File: src/rtl/mem_arb_pkg.sv
// rtl/mem_arb_pkg.sv - shared defaults and FSM state encoding for mem_arbiter
package mem_arb_pkg;

   localparam int ADDR_W_DEF    = 16;
   localparam int DATA_W_DEF    = 16;
   localparam int MEM_DEPTH_DEF = 256;

   typedef logic [1:0] state_t;

   localparam state_t ST_IDLE   = 2'd0;
   localparam state_t ST_ACCESS = 2'd1;
   localparam state_t ST_WAIT   = 2'd2;

endpackage

File: src/rtl/mem_arbiter_rr_arb2.sv
// rtl/mem_arbiter_rr_arb2.sv - two-request round-robin picker, one-hot grant
module rr_arb2 (
   input  logic [1:0] req_i,     // [0] fetch, [1] data
   input  logic       last_d_i,  // 1 when the data port was served last
   output logic [1:0] gnt_o
);

   always_comb begin
      gnt_o = req_i;
      if (req_i == 2'b11) begin
         gnt_o = last_d_i ? 2'b01 : 2'b10;
      end
   end

endmodule

File: src/rtl/mem_arbiter.sv
// rtl/mem_arbiter.sv - arbitrates fetch and data ports onto one registered memory port
module mem_arbiter
   import mem_arb_pkg::*;
#(
   parameter int ADDR_W    = ADDR_W_DEF,
   parameter int DATA_W    = DATA_W_DEF,
   parameter int MEM_DEPTH = MEM_DEPTH_DEF
) (
   input  logic              clk,
   input  logic              rst_n,
   input  logic              if_req,
   input  logic [ADDR_W-1:0] if_addr,
   output logic              if_done,
   output logic [DATA_W-1:0] if_rdata,
   output logic              if_err,
   input  logic              d_req,
   input  logic              d_we,
   input  logic [ADDR_W-1:0] d_addr,
   input  logic [DATA_W-1:0] d_wdata,
   output logic              d_done,
   output logic [DATA_W-1:0] d_rdata,
   output logic              d_err,
   output logic [ADDR_W-1:0] mem_addr,
   output logic [DATA_W-1:0] mem_data,
   output logic              mem_write,
   output logic              mem_read,
   input  logic [DATA_W-1:0] mem_rdata,
   output logic              busy
);

   localparam logic [ADDR_W:0] DEPTH_L = (ADDR_W+1)'(MEM_DEPTH);

   state_t            state_q, state_d;
   logic              last_d_q, last_d_d;
   logic              own_d_q, own_d_d;    // port owning the in-flight access
   logic [ADDR_W-1:0] mem_addr_q, mem_addr_d;
   logic [DATA_W-1:0] mem_data_q, mem_data_d;
   logic              mem_write_q, mem_write_d;
   logic              mem_read_q, mem_read_d;
   logic              if_done_q, if_done_d;
   logic              if_err_q, if_err_d;
   logic [DATA_W-1:0] if_rdata_q, if_rdata_d;
   logic              d_done_q, d_done_d;
   logic              d_err_q, d_err_d;
   logic [DATA_W-1:0] d_rdata_q, d_rdata_d;

   logic [1:0]        req_elig;
   logic [1:0]        gnt;
   logic [ADDR_W-1:0] sel_addr;
   logic              sel_ok;

   // A held request is masked during its own done cycle so it is not granted twice.
   assign req_elig = {d_req & ~d_done_q, if_req & ~if_done_q};

   rr_arb2 u_rr (
      .req_i    (req_elig),
      .last_d_i (last_d_q),
      .gnt_o    (gnt)
   );

   assign sel_addr = gnt[1] ? d_addr : if_addr;
   assign sel_ok   = {1'b0, sel_addr} < DEPTH_L;

   always_comb begin
      state_d     = state_q;
      last_d_d    = last_d_q;
      own_d_d     = own_d_q;
      mem_addr_d  = mem_addr_q;
      mem_data_d  = mem_data_q;
      mem_write_d = 1'b0;
      mem_read_d  = 1'b0;
      if_done_d   = 1'b0;
      if_err_d    = 1'b0;
      if_rdata_d  = if_rdata_q;
      d_done_d    = 1'b0;
      d_err_d     = 1'b0;
      d_rdata_d   = d_rdata_q;
      case (state_q)
         ST_IDLE: begin
            if (gnt != 2'b00) begin
               last_d_d = gnt[1];
               own_d_d  = gnt[1];
               if (sel_ok) begin
                  mem_addr_d  = sel_addr;
                  mem_data_d  = gnt[1] ? d_wdata : '0;
                  mem_write_d = gnt[1] & d_we;
                  mem_read_d  = ~(gnt[1] & d_we);
                  state_d     = ST_ACCESS;
               end else if (gnt[1]) begin
                  d_done_d = 1'b1;
                  d_err_d  = 1'b1;
               end else begin
                  if_done_d = 1'b1;
                  if_err_d  = 1'b1;
               end
            end
         end
         ST_ACCESS: begin
            if (mem_write_q) begin
               d_done_d = 1'b1;
               state_d  = ST_IDLE;
            end else begin
               state_d = ST_WAIT;
            end
         end
         ST_WAIT: begin
            if (own_d_q) begin
               d_rdata_d = mem_rdata;
               d_done_d  = 1'b1;
            end else begin
               if_rdata_d = mem_rdata;
               if_done_d  = 1'b1;
            end
            state_d = ST_IDLE;
         end
         default: state_d = ST_IDLE;
      endcase
   end

   always_ff @(posedge clk or negedge rst_n) begin
      if (!rst_n) begin
         state_q     <= ST_IDLE;
         last_d_q    <= 1'b1;
         own_d_q     <= 1'b0;
         mem_addr_q  <= '0;
         mem_data_q  <= '0;
         mem_write_q <= 1'b0;
         mem_read_q  <= 1'b0;
         if_done_q   <= 1'b0;
         if_err_q    <= 1'b0;
         if_rdata_q  <= '0;
         d_done_q    <= 1'b0;
         d_err_q     <= 1'b0;
         d_rdata_q   <= '0;
      end else begin
         state_q     <= state_d;
         last_d_q    <= last_d_d;
         own_d_q     <= own_d_d;
         mem_addr_q  <= mem_addr_d;
         mem_data_q  <= mem_data_d;
         mem_write_q <= mem_write_d;
         mem_read_q  <= mem_read_d;
         if_done_q   <= if_done_d;
         if_err_q    <= if_err_d;
         if_rdata_q  <= if_rdata_d;
         d_done_q    <= d_done_d;
         d_err_q     <= d_err_d;
         d_rdata_q   <= d_rdata_d;
      end
   end

   assign if_done   = if_done_q;
   assign if_err    = if_err_q;
   assign if_rdata  = if_rdata_q;
   assign d_done    = d_done_q;
   assign d_err     = d_err_q;
   assign d_rdata   = d_rdata_q;
   assign mem_addr  = mem_addr_q;
   assign mem_data  = mem_data_q;
   assign mem_write = mem_write_q;
   assign mem_read  = mem_read_q;
   assign busy      = (state_q != ST_IDLE);

endmodule

File: config.mk
export PLATFORM = asap7
export DESIGN_NAME = mem_arbiter
export DESIGN_NICKNAME = d
export VERILOG_FILES = /design/src/rtl/mem_arb_pkg.sv /design/src/rtl/mem_arbiter_rr_arb2.sv /design/src/rtl/mem_arbiter.sv
export SDC_FILE = /design/constraint.sdc
export NUM_CORES = 1
export LEC_CHECK = 0
export BUFFER_PORTS_ARGS = -buffer_cell BUFx2_ASAP7_75t_R
export CORE_ASPECT_RATIO = 1.25
export CORE_MARGIN = 1
export CORE_UTILIZATION = 55
export CORNER = BC
export CTS_BUF_LIST = BUFx4_ASAP7_75t_R BUFx8_ASAP7_75t_R BUFx16f_ASAP7_75t_R
export CTS_CLUSTER_SIZE = 30
export DETAILED_ROUTE_END_ITERATION = 7
export GPL_ROUTABILITY_DRIVEN = 0
export PLACE_DENSITY = 0.94
export SYNTH_ARGS = -nofsm -noshare
export SYNTH_HDL_FRONTEND = slang
export SYNTH_SLANG_ARGS = --single-unit
File: constraint.sdc
# times in ps, capacitances in fF
create_clock -name clk -period 380 [get_ports clk]
set_input_delay 76 -clock clk [delete_from_list [all_inputs] [get_ports clk]]
set_output_delay 76 -clock clk [all_outputs]
set_load 2 [all_outputs]
==> metrics.csv, run 1 <==
stage;metric;value;unit
clock_network;path_clk_slew;17;ps
place;port_buffers;139;
place;placed_area;63.3;µm²
floorplanning;die-area;131;µm²
global_route;grt_start_max_net_pins;50;
global_route;grt.overflow.total;0;
global_route;grt_pass1_vias;3635;
clock_network;clock_latency;46;ps
sta;fmax;3.74;GHz
floorplanning;fp.dieH;12.6;µm
final_layout;areaGrowthSynthToFinish;32.5;%
setup_path;startpoint_type;flip-flop;
flow_run;cap_violations;0;
setup_path;crit_path_max_fanout;25;
place;dp_hpwl;819;µm
clock_network;htreeDepth;3;
setup_path;worstPathArrival;299;ps
setup_path;required;412;ps
clock_network;cts_resized;0;
clock_network;clockBufferDepth;2;
routing;routed_via_density;5.99;
clock_network;cts_buffers;9;
setup_path;path_cells;NAND2x1, OA21x2, NOR2x2, OAI21x1, BUFx6f, AND2x2;
setup_path;cp_num_buf_inv;1;
sta;tightest_slew;213;ps
sta;finalHoldViolCount;0;
floorplanning;fp-row-count;38;
final_layout;drive_above_1_share;37.5;%
floorplanning;core_region_area;85.9;µm²
global_route;grtUsagem4;4.37;%
routing;drtIter0Drc;84;
sta;worst_slack;113;ps
setup_path;end_kind;flip-flop;
final_layout;antenna_cells;0;
clock_network;cts_post_setup_buffers_inserted;0;
hold_path;hold_path.class;in2reg;
final_layout;final_area;65.0;µm²
logic_synthesis;synth_area;49.1;µm²
setup_path;path_delay_family;compound AO/OA/AOI/OAI gates;
clock_network;hold_buffers;0;
sta;rsz0062_at_grt;false;
setup_path;critical_path_class;reg2reg;
routing;vias;3714;
place;preCtsSetupSlack;80.9;ps
floorplanning;start_util;57.1;%
routing;drc_errors;0;
final_layout;fin_nets;608;
routing;wl_per_cell;1.63;µm
sta;post-route-period-util;70.3;%
routing;dr.pass1.iters;4;
logic_synthesis;avgSynthCellArea;0.148;µm²
power;p_leak;31.9;nW
final_layout;post-route-util;75.7;%
global_route;top_usage_layer;M3;
status;outcome;finished, final reports clean;
routing;ant_nets;0;
logic_synthesis;ys_seq_elements;74;
sta;max-slew-margin-rel;33.5;%
clock_network;cts_tree;done;
power;ir_drop;2320;µV
global_route;use_m2;18.5;%
sta;fin_setup_tns;0;ps
logic_synthesis;synthCells;332;
logic_synthesis;ys_seq_area_share;57.2;%
floorplanning;dieWidth;10.4;µm
final_layout;layout_common_cells;BUFx2 (139), INVx1 (74), DFFASRHQNx1 (74), TIEHIx1 (74), AO21x1 (34);
clock_network;clockRootBuffer;BUFx4;
routing;wl;1.01;mm
power;p_per_area;7840;mW/mm²
setup_path;critPathSlowestCell;DFFASRHQNx1;
global_route;grt_pass1_wl;1.63;mm
sta;finalCriticalPeriod;267;ps
sta;finalSetupViolations;0;
clock_network;cts_sinks;74;
global_route;grtUsagem3;20.0;%
sta;maxSlewViolCount;0;
global_route;grt_usage;9.58;%
logic_synthesis;yosys_warnings;1;
floorplanning;io-pin-count;140;
setup_path;critical-path-max-stage-delay;47;ps
final_layout;final_common_cell;BUFx2;
logic_synthesis;synth_cell_types;24;
sta;finClkSkew;2.65;ps
[per-layer routing]
| layer | routed length [µm] | up-vias |
|---|---|---|
| M7 | 0 | - |
| M6 | 0 | 0 |
| M5 | 64 | 0 |
| M4 | 122 | 79 |
| M3 | 512 | 301 |
| M2 | 310 | 1936 |
| M1 | - | 1398 |
[cell type report]
type                       instances  area, µm²
clock buffer                      14       1.57
clock inverter                     2      0.131
fill                             421       20.9
inverter                          75       3.31
multi-input combinational        163       16.0
sequential                        74       28.1
tap                               76       2.22
tie                               74       3.24
timing repair buffer             142       10.5
[power breakdown]
| part | internal (W) | switching (W) | total, W |
|---|---|---|---|
| clock network | 0.000101 | 0.0000943 | 0.000195 |
| logic | 0.0000438 | 0.0000558 | 0.0000997 |
| registers | 0.000202 | 0.0000130 | 0.000215 |
| total | 0.000347 | 0.000163 | 0.000510 |
[registers in the layout, indices dropped and copies added, names as in the netlist]
signal     count
if_err         1
state_q        2
mem_write      1
last_d_q       1
mem_addr      16
mem_data      16
d_err          1
own_d_q        1
if_done        1
d_rdata       16
mem_read       1
d_done         1
if_rdata      16
[worst paths after layout]
check                      slack, ps      endpoint  depth (start not counted)         from
setup reg to reg                 113  mem_addr[15]                          6      if_done
hold / removal                    37      mem_read                          2         d_we
setup / recovery                 113  mem_addr[15]                          6      if_done
min in group asynchronous         55        if_err                          1        rst_n
max in group asynchronous        236   if_rdata[8]                          2        rst_n
hold reg to reg                   40   mem_addr[6]                          1  mem_addr[6]
[worst register-to-register path, stage by stage (launching register included)]
cell and delay, ps:
DFFASRHQNx1 47, NAND2x1 33, OA21x2 46, NOR2x2 27, OAI21x1 44, BUFx6f 30, AND2x2 27
[cells by family after synthesis]
| family | count (synthesis) | synth area share [%] |
|---|---|---|
| buffers and inverters | 94 | 10.1 |
| AO/OA/AOI/OAI | 87 | 18.2 |
| flip-flops | 74 | 57.2 |
| other | 1 | 0.0892 |
| AND/OR/NAND/NOR | 76 | 14.4 |
[Yosys cell counts]
| cell type | number | area share, % |
|---|---|---|
| AND2x2 | 9 | 1.6 |
| AND2x4 | 1 | 0.30 |
| AND3x1 | 6 | 1.1 |
| AND4x1 | 16 | 3.3 |
| AO21x1 | 34 | 6.1 |
| AO21x2 | 13 | 2.7 |
| AOI21x1 | 17 | 4.0 |
| BUFx2 | 14 | 2.1 |
| BUFx3 | 2 | 0.36 |
| BUFx6f | 3 | 0.89 |
| DFFASRHQNx1 | 74 | 57 |
| INVx1 | 74 | 6.6 |
| INVx3 | 1 | 0.15 |
| NAND2x1 | 2 | 0.36 |
| NOR2x1 | 33 | 5.9 |
| NOR2x2 | 1 | 0.30 |
| OA211x2 | 17 | 4.0 |
| OA21x2 | 2 | 0.42 |
| OAI21x1 | 4 | 0.95 |
| OR2x2 | 2 | 0.36 |
| OR3x1 | 1 | 0.18 |
| OR4x1 | 4 | 0.83 |
| OR5x1 | 1 | 0.24 |
| TIEHIx1 | 1 | 0.089 |
[per-stage QoR]
stage	total power [W]	hold WS [ps]	cells
2_1_floorplan	0.000281	38.0	405
3_3_place_gp	0.000318	39.6	604
3_5_place_dp	0.000320	39.5	604
4_1_cts	0.000511	35.9	620
5_1_grt	0.000524	35.1	620
6_report	0.000510	36.7	620
Note: power is estimated with default switching activity, not from simulation.
==> run 2: changes to the inputs <==
--- a/config.mk
+++ b/config.mk
@@ -8,13 +8,13 @@
 export BUFFER_PORTS_ARGS = -buffer_cell BUFx2_ASAP7_75t_R
 export CORE_ASPECT_RATIO = 1.25
 export CORE_MARGIN = 1
-export CORE_UTILIZATION = 55
+export CORE_UTILIZATION = 46
 export CORNER = BC
 export CTS_BUF_LIST = BUFx4_ASAP7_75t_R BUFx8_ASAP7_75t_R BUFx16f_ASAP7_75t_R
 export CTS_CLUSTER_SIZE = 30
 export DETAILED_ROUTE_END_ITERATION = 7
 export GPL_ROUTABILITY_DRIVEN = 0
-export PLACE_DENSITY = 0.94
+export PLACE_DENSITY = 0.85
 export SYNTH_ARGS = -nofsm -noshare
 export SYNTH_HDL_FRONTEND = slang
 export SYNTH_SLANG_ARGS = --single-unit
==> constraint.sdc (replaced) <==
# times in ps, capacitances in fF
create_clock -name clk -period 220 [get_ports clk]
set_input_delay 44 -clock clk [delete_from_list [all_inputs] [get_ports clk]]
set_output_delay 44 -clock clk [all_outputs]
set_load 2 [all_outputs]
==> run 2 against run 1 <==
Effect of this change:
- worst hold slack worse by 32 ps
- clock power is 62% higher
- register-to-register slack worse by 88 ps
- final cell count is 3.1% higher
- largest power group unchanged
- clock skew hardly changed
- core utilization is 12 points lower
- critical endpoint is now mem_data[15]
- final area is 1.7% higher
==> metrics.csv, run 2 (synthesis results as in run 1) <==
stage;metric;value;unit
sta;tightest_slew;94.7;ps
setup_path;startpoint_type;flip-flop;
final_layout;post-route-util;63.5;%
final_layout;areaGrowthSynthToFinish;34.7;%
final_layout;multi_input_area;16.0;µm²
power;p_per_area;13100;mW/mm²
floorplanning;fp.dieH;13.5;µm
final_layout;seq_area;28.1;µm²
routing;ant_nets;0;
setup_path;path_cells;NAND2x1, OA21x2, AND2x2, OAI21x1, BUFx6f, AO21x2;
clock_network;clock_latency;46;ps
sta;maxSlewViolCount;0;
setup_path;critical-path-max-stage-delay;46;ps
routing;wl;1.04;mm
global_route;grt_start_max_net_pins;39;
sta;rsz0062_at_grt;false;
final_layout;fin_nets;619;
setup_path;crit_path_max_fanout;24;
place;port_buffers;139;
setup_path;end_kind;flip-flop;
floorplanning;die-area;152;µm²
global_route;grt_pass1_wl;1.70;mm
final_layout;fillers;577;
floorplanning;dieWidth;11.2;µm
power;p_leak;32.8;nW
routing;m4_length;142;µm
sta;fmax;5.13;GHz
floorplanning;io-pin-count;140;
final_layout;final_area;66.1;µm²
sta;finalCriticalPeriod;195;ps
clock_network;cts_buffers;9;
setup_path;critical_path_class;reg2reg;
routing;wl_per_cell;1.63;µm
clock_network;htreeDepth;3;
status;outcome;finished, final reports clean;
floorplanning;start_util;47.1;%
clock_network;clockBufferDepth;2;
sta;whs;4.64;ps
routing;vias;3765;
routing;drc_errors;0;
floorplanning;fp-row-count;42;
sta;max-slew-margin-rel;70.4;%
setup_path;required;253;ps
clock_network;cts_sinks;74;
sta;finalHoldViolCount;0;
setup_path;worstPathArrival;228;ps
clock_network;clockRootBuffer;BUFx4;
global_route;grt_usage;8.66;%
flow_run;cap_violations;0;
final_layout;antenna_cells;0;
place;placed_area;64.5;µm²
setup_path;critPathSlowestCell;DFFASRHQNx1;
final_layout;drive_above_1_share;38.7;%
clock_network;path_clk_slew;17;ps
routing;wl_m2;346;µm
hold_path;hold_path.class;in2reg;
routing;m3_length;489;µm
place;dp_hpwl;822;µm
sta;finClkSkew;2.67;ps
final_layout;final_common_cell;BUFx2;
floorplanning;core_region_area;104;µm²
routing;dr.pass1.iters;3;
sta;fin_setup_tns;0;ps
routing;routed_via_density;5.89;
routing;drtIter0Drc;134;
sta;finalSetupViolations;0;
sta;post-route-period-util;88.7;%
power;ir_drop;5070;µV
global_route;grt.overflow.total;0;
global_route;grt_pass1_vias;3797;
final_layout;layout_common_cells;BUFx2 (140), INVx1 (74), DFFASRHQNx1 (74), TIEHIx1 (74), AO21x1 (34);
clock_network;cts_tree;done;
[run 2: cell types whose count changed in the layout (fill, tap and decap cells not counted), sizes merged]
cell  before  now
BUF      156  164
INV       77   80
[run 2: worst paths after layout]
path | startpoint | slack [ps] | end | depth (start not counted)
setup / recovery | if_done | 25 | mem_data[15] | 6
setup reg to reg | if_done | 25 | mem_data[15] | 6
hold / removal | d_we | 5 | mem_read | 2
max in group asynchronous | rst_n | 141 | mem_addr[9] | 3
min in group asynchronous | rst_n | 9 | if_done | 2
hold reg to reg | mem_write | 39 | state_q[1] | 1
[run 2: final cells by class]
type | count | share of cell area, %
Clock buffer | 11 | 1.81
Clock inverter | 5 | 0.530
Inverter | 75 | 5.01
Multi-Input combinational cell | 163 | 24.2
Sequential cell | 74 | 42.5
Tap cell | 84 | 3.71
Tie cell | 74 | 4.90
Timing Repair Buffer | 153 | 17.3
[run 2: critical path: cells and delay by family, from the launching register on]
| kind | cells | cell delay [ps] |
|---|---|---|
| AND/OR/NAND/NOR | 2 | 38 |
| flip-flops | 1 | 46 |
| buffers and inverters | 1 | 22 |
| AO/OA/AOI/OAI | 3 | 67 |
[run 2: layer usage]
metal | vias up | GRT usage, %
M7 | - | 0
M6 | 0 | 0
M5 | 2 | 3.79
M4 | 70 | 4.07
M3 | 274 | 17.0
M2 | 1999 | 17.9
M1 | 1420 | -
[run 2: per-stage QoR]
stage / worst slack [ps] / total power (W) / std cells
floorplan: 20.7 / 0.000485 / 405
global placement: 17.7 / 0.000558 / 622
detailed placement: 16.2 / 0.000561 / 622
CTS: 26.9 / 0.000872 / 639
global route: 19.4 / 0.000898 / 639
finish: 24.9 / 0.000867 / 639
[run 2: where the power goes]
part	leakage, nW	switching, W	internal [W]
logic	23.9	0.000103	0.0000825
clock network	1.14	0.000176	0.000139
registers	7.73	0.0000173	0.000349
total	32.8	0.000297	0.000570
[run 2: what timing repair did]
item / 4_1_cts / 5_1_grt
resized for setup: 0 / 0
setup buffers: 0 / 0
hold buffers: 1 / 0
endpoints found under the setup margin: 0 / 0
hold endpoints to repair: 9 / 0
==> run 3: changes to the inputs <==
--- a/config.mk
+++ b/config.mk
@@ -6,7 +6,7 @@
 export NUM_CORES = 1
 export LEC_CHECK = 0
 export BUFFER_PORTS_ARGS = -buffer_cell BUFx2_ASAP7_75t_R
-export CORE_ASPECT_RATIO = 1.25
+export CORE_ASPECT_RATIO = 1.5
 export CORE_MARGIN = 1
 export CORE_UTILIZATION = 46
 export CORNER = BC
==> run 3 against run 2 <==
Effect of this change:
- clock skew increased by 0.48 ps
- count of clock-buffer cells in the layout increased by 3
- worst hold slack got worse by 0.32 ps
- non-clock buffer count increased by 1
- clock power increased by 10%
- flip-flop and latch count unchanged
- combinational power about the same
- via count decreased by 1.6%
- sequential power about the same
- worst setup slack got worse by 0.12 ps
- largest cell class unchanged
- largest power group unchanged
==> metrics.csv, run 3 (synthesis results as in run 1) <==
stage;metric;value;unit
status;outcome;finished, final reports clean;
clock_network;cts_resized;0;
sta;tightest_slew;130;ps
clock_network;clock_latency;46;ps
routing;wl_m2;343;µm
routing;drc_errors;0;
sta;rsz0062_at_grt;false;
final_layout;antenna_cells;0;
routing;drtIter0Drc;81;
clock_network;cts_post_setup_buffers_inserted;0;
final_layout;layout_common_cells;BUFx2 (139), INVx1 (74), DFFASRHQNx1 (74), TIEHIx1 (74), AO21x1 (34);
sta;post-route-period-util;88.7;%
routing;wl;1.06;mm
power;power_switching;0.000287;W
final_layout;final_common_cell;BUFx2;
sta;max-slew-margin-rel;59.4;%
floorplanning;dieWidth;10.4;µm
setup_path;crit_path_max_fanout;24;
routing;ant_nets;0;
power;p_per_area;13500;mW/mm²
place;port_buffers;139;
setup_path;path_delay_family;simple AND/OR/NAND/NOR gates;
sta;fmax;5.12;GHz
flow_run;cap_violations;0;
setup_path;startpoint_type;flip-flop;
clock_network;clockBufferDepth;2;
power;p_leak;33.3;nW
power;sw_frac_of_total;31.8;%
setup_path;worstPathArrival;228;ps
clock_network;cts_tree;done;
floorplanning;die-area;153;µm²
sta;finClkSkew;3.15;ps
floorplanning;core_region_area;104;µm²
global_route;grt_pass1_wl;1.75;mm
final_layout;drive_above_1_share;38.8;%
final_layout;post-route-util;64.2;%
hold_path;hold_path.class;in2async;
setup_path;critPathSlowestCell;DFFASRHQNx1;
setup_path;critical_path_class;reg2reg;
routing;dr.pass1.iters;3;
power;pwr-share-clk;38.5;%
sta;maxSlewViolCount;0;
floorplanning;start_util;47.2;%
power;p_comb_share;20.8;%
place;placed_area;65.0;µm²
final_layout;fin_nets;620;
sta;finalSetupViolations;0;
setup_path;end_kind;flip-flop;
sta;fin_setup_tns;0;ps
setup_path;critical-path-max-stage-delay;47;ps
setup_path;path_cells;NAND2x1, OA21x2, AND2x2, OAI21x1, BUFx6f, AND2x2;
clock_network;cts_buffers;9;
sta;finalCriticalPeriod;195;ps
global_route;grt_usage;8.91;%
final_layout;final_area;66.7;µm²
power;internal-power;0.000616;W
clock_network;clockRootBuffer;BUFx4;
clock_network;path_clk_slew;17;ps
setup_path;required;252;ps
routing;vias;3706;
global_route;grt_start_max_net_pins;75;
sta;whs;4.32;ps
power;power.share.sequential;40.7;%
setup_path;cp_num_buf_inv;1;
sta;finalHoldViolCount;0;
routing;routed_via_density;5.72;
routing;m4_length;101;µm
sta;worst_slack;24.8;ps
routing;wl_per_cell;1.63;µm
routing;m3_length;540;µm
clock_network;cts_sinks;74;
final_layout;areaGrowthSynthToFinish;36.0;%
floorplanning;fp.dieH;14.6;µm
floorplanning;io-pin-count;140;
setup_path;crit_top_cell;AND2x2;
place;preCtsSetupSlack;17.0;ps
clock_network;htreeDepth;3;
power;ir_drop;4220;µV
floorplanning;fp-row-count;46;
clock_network;hold_buffers;0;
global_route;grt.overflow.total;0;
global_route;grt_pass1_vias;3687;
place;dp_hpwl;848;µm
-- run 3: cell count changes in the layout (fill, tap and decap cells not counted), sizes merged --
cell  change
BUF       +4
INV       -3
-- run 3: power by group through the flow --
stage	clock, W	combinational [W]	sequential, W
final	0.000347	0.000188	0.000367
after global routing	0.000366	0.000198	0.000368
after CTS	0.000350	0.000188	0.000367
after detailed placement	0	0.000188	0.000376
after global placement	0	0.000185	0.000376
after floorplan	0	0.000112	0.000373
-- run 3: per-layer routing --
layer	global-route usage, %	part of all wire (%)	up-vias
M7	0	0	-
M6	0	0	0
M5	4.40	6.8	0
M4	3.42	9.6	81
M3	18.6	51	257
M2	17.3	32	1946
M1	-	-	1422
-- run 3: through the flow --
step	instances	total power (W)
finish	648	0.000902
global placement	632	0.000561
global route	648	0.000932
floorplan	405	0.000485
detailed placement	632	0.000564
CTS	648	0.000906
-- run 3: final timing paths --
kind | start | to | slack, ps | cells past startpoint
worst max-delay path | if_done | mem_addr[10] | 25 | 6
worst min-delay path | rst_n | mem_data[2] | 4 | 2
worst max register to register | if_done | mem_addr[10] | 25 | 6
worst min register to register | mem_write | state_q[1] | 38 | 1
max in group asynchronous | rst_n | last_d_q | 150 | 2
min in group clk | d_we | mem_read | 5 | 2
-- run 3: final cells by class --
type | instances | area [µm²]
tap | 92 | 2.68
fill | 583 | 37.2
tie | 74 | 3.24
inverter | 75 | 3.31
clock buffer | 14 | 1.65
timing repair buffer | 154 | 11.7
multi-input combinational | 163 | 16.0
sequential | 74 | 28.1
clock inverter | 2 | 0.117
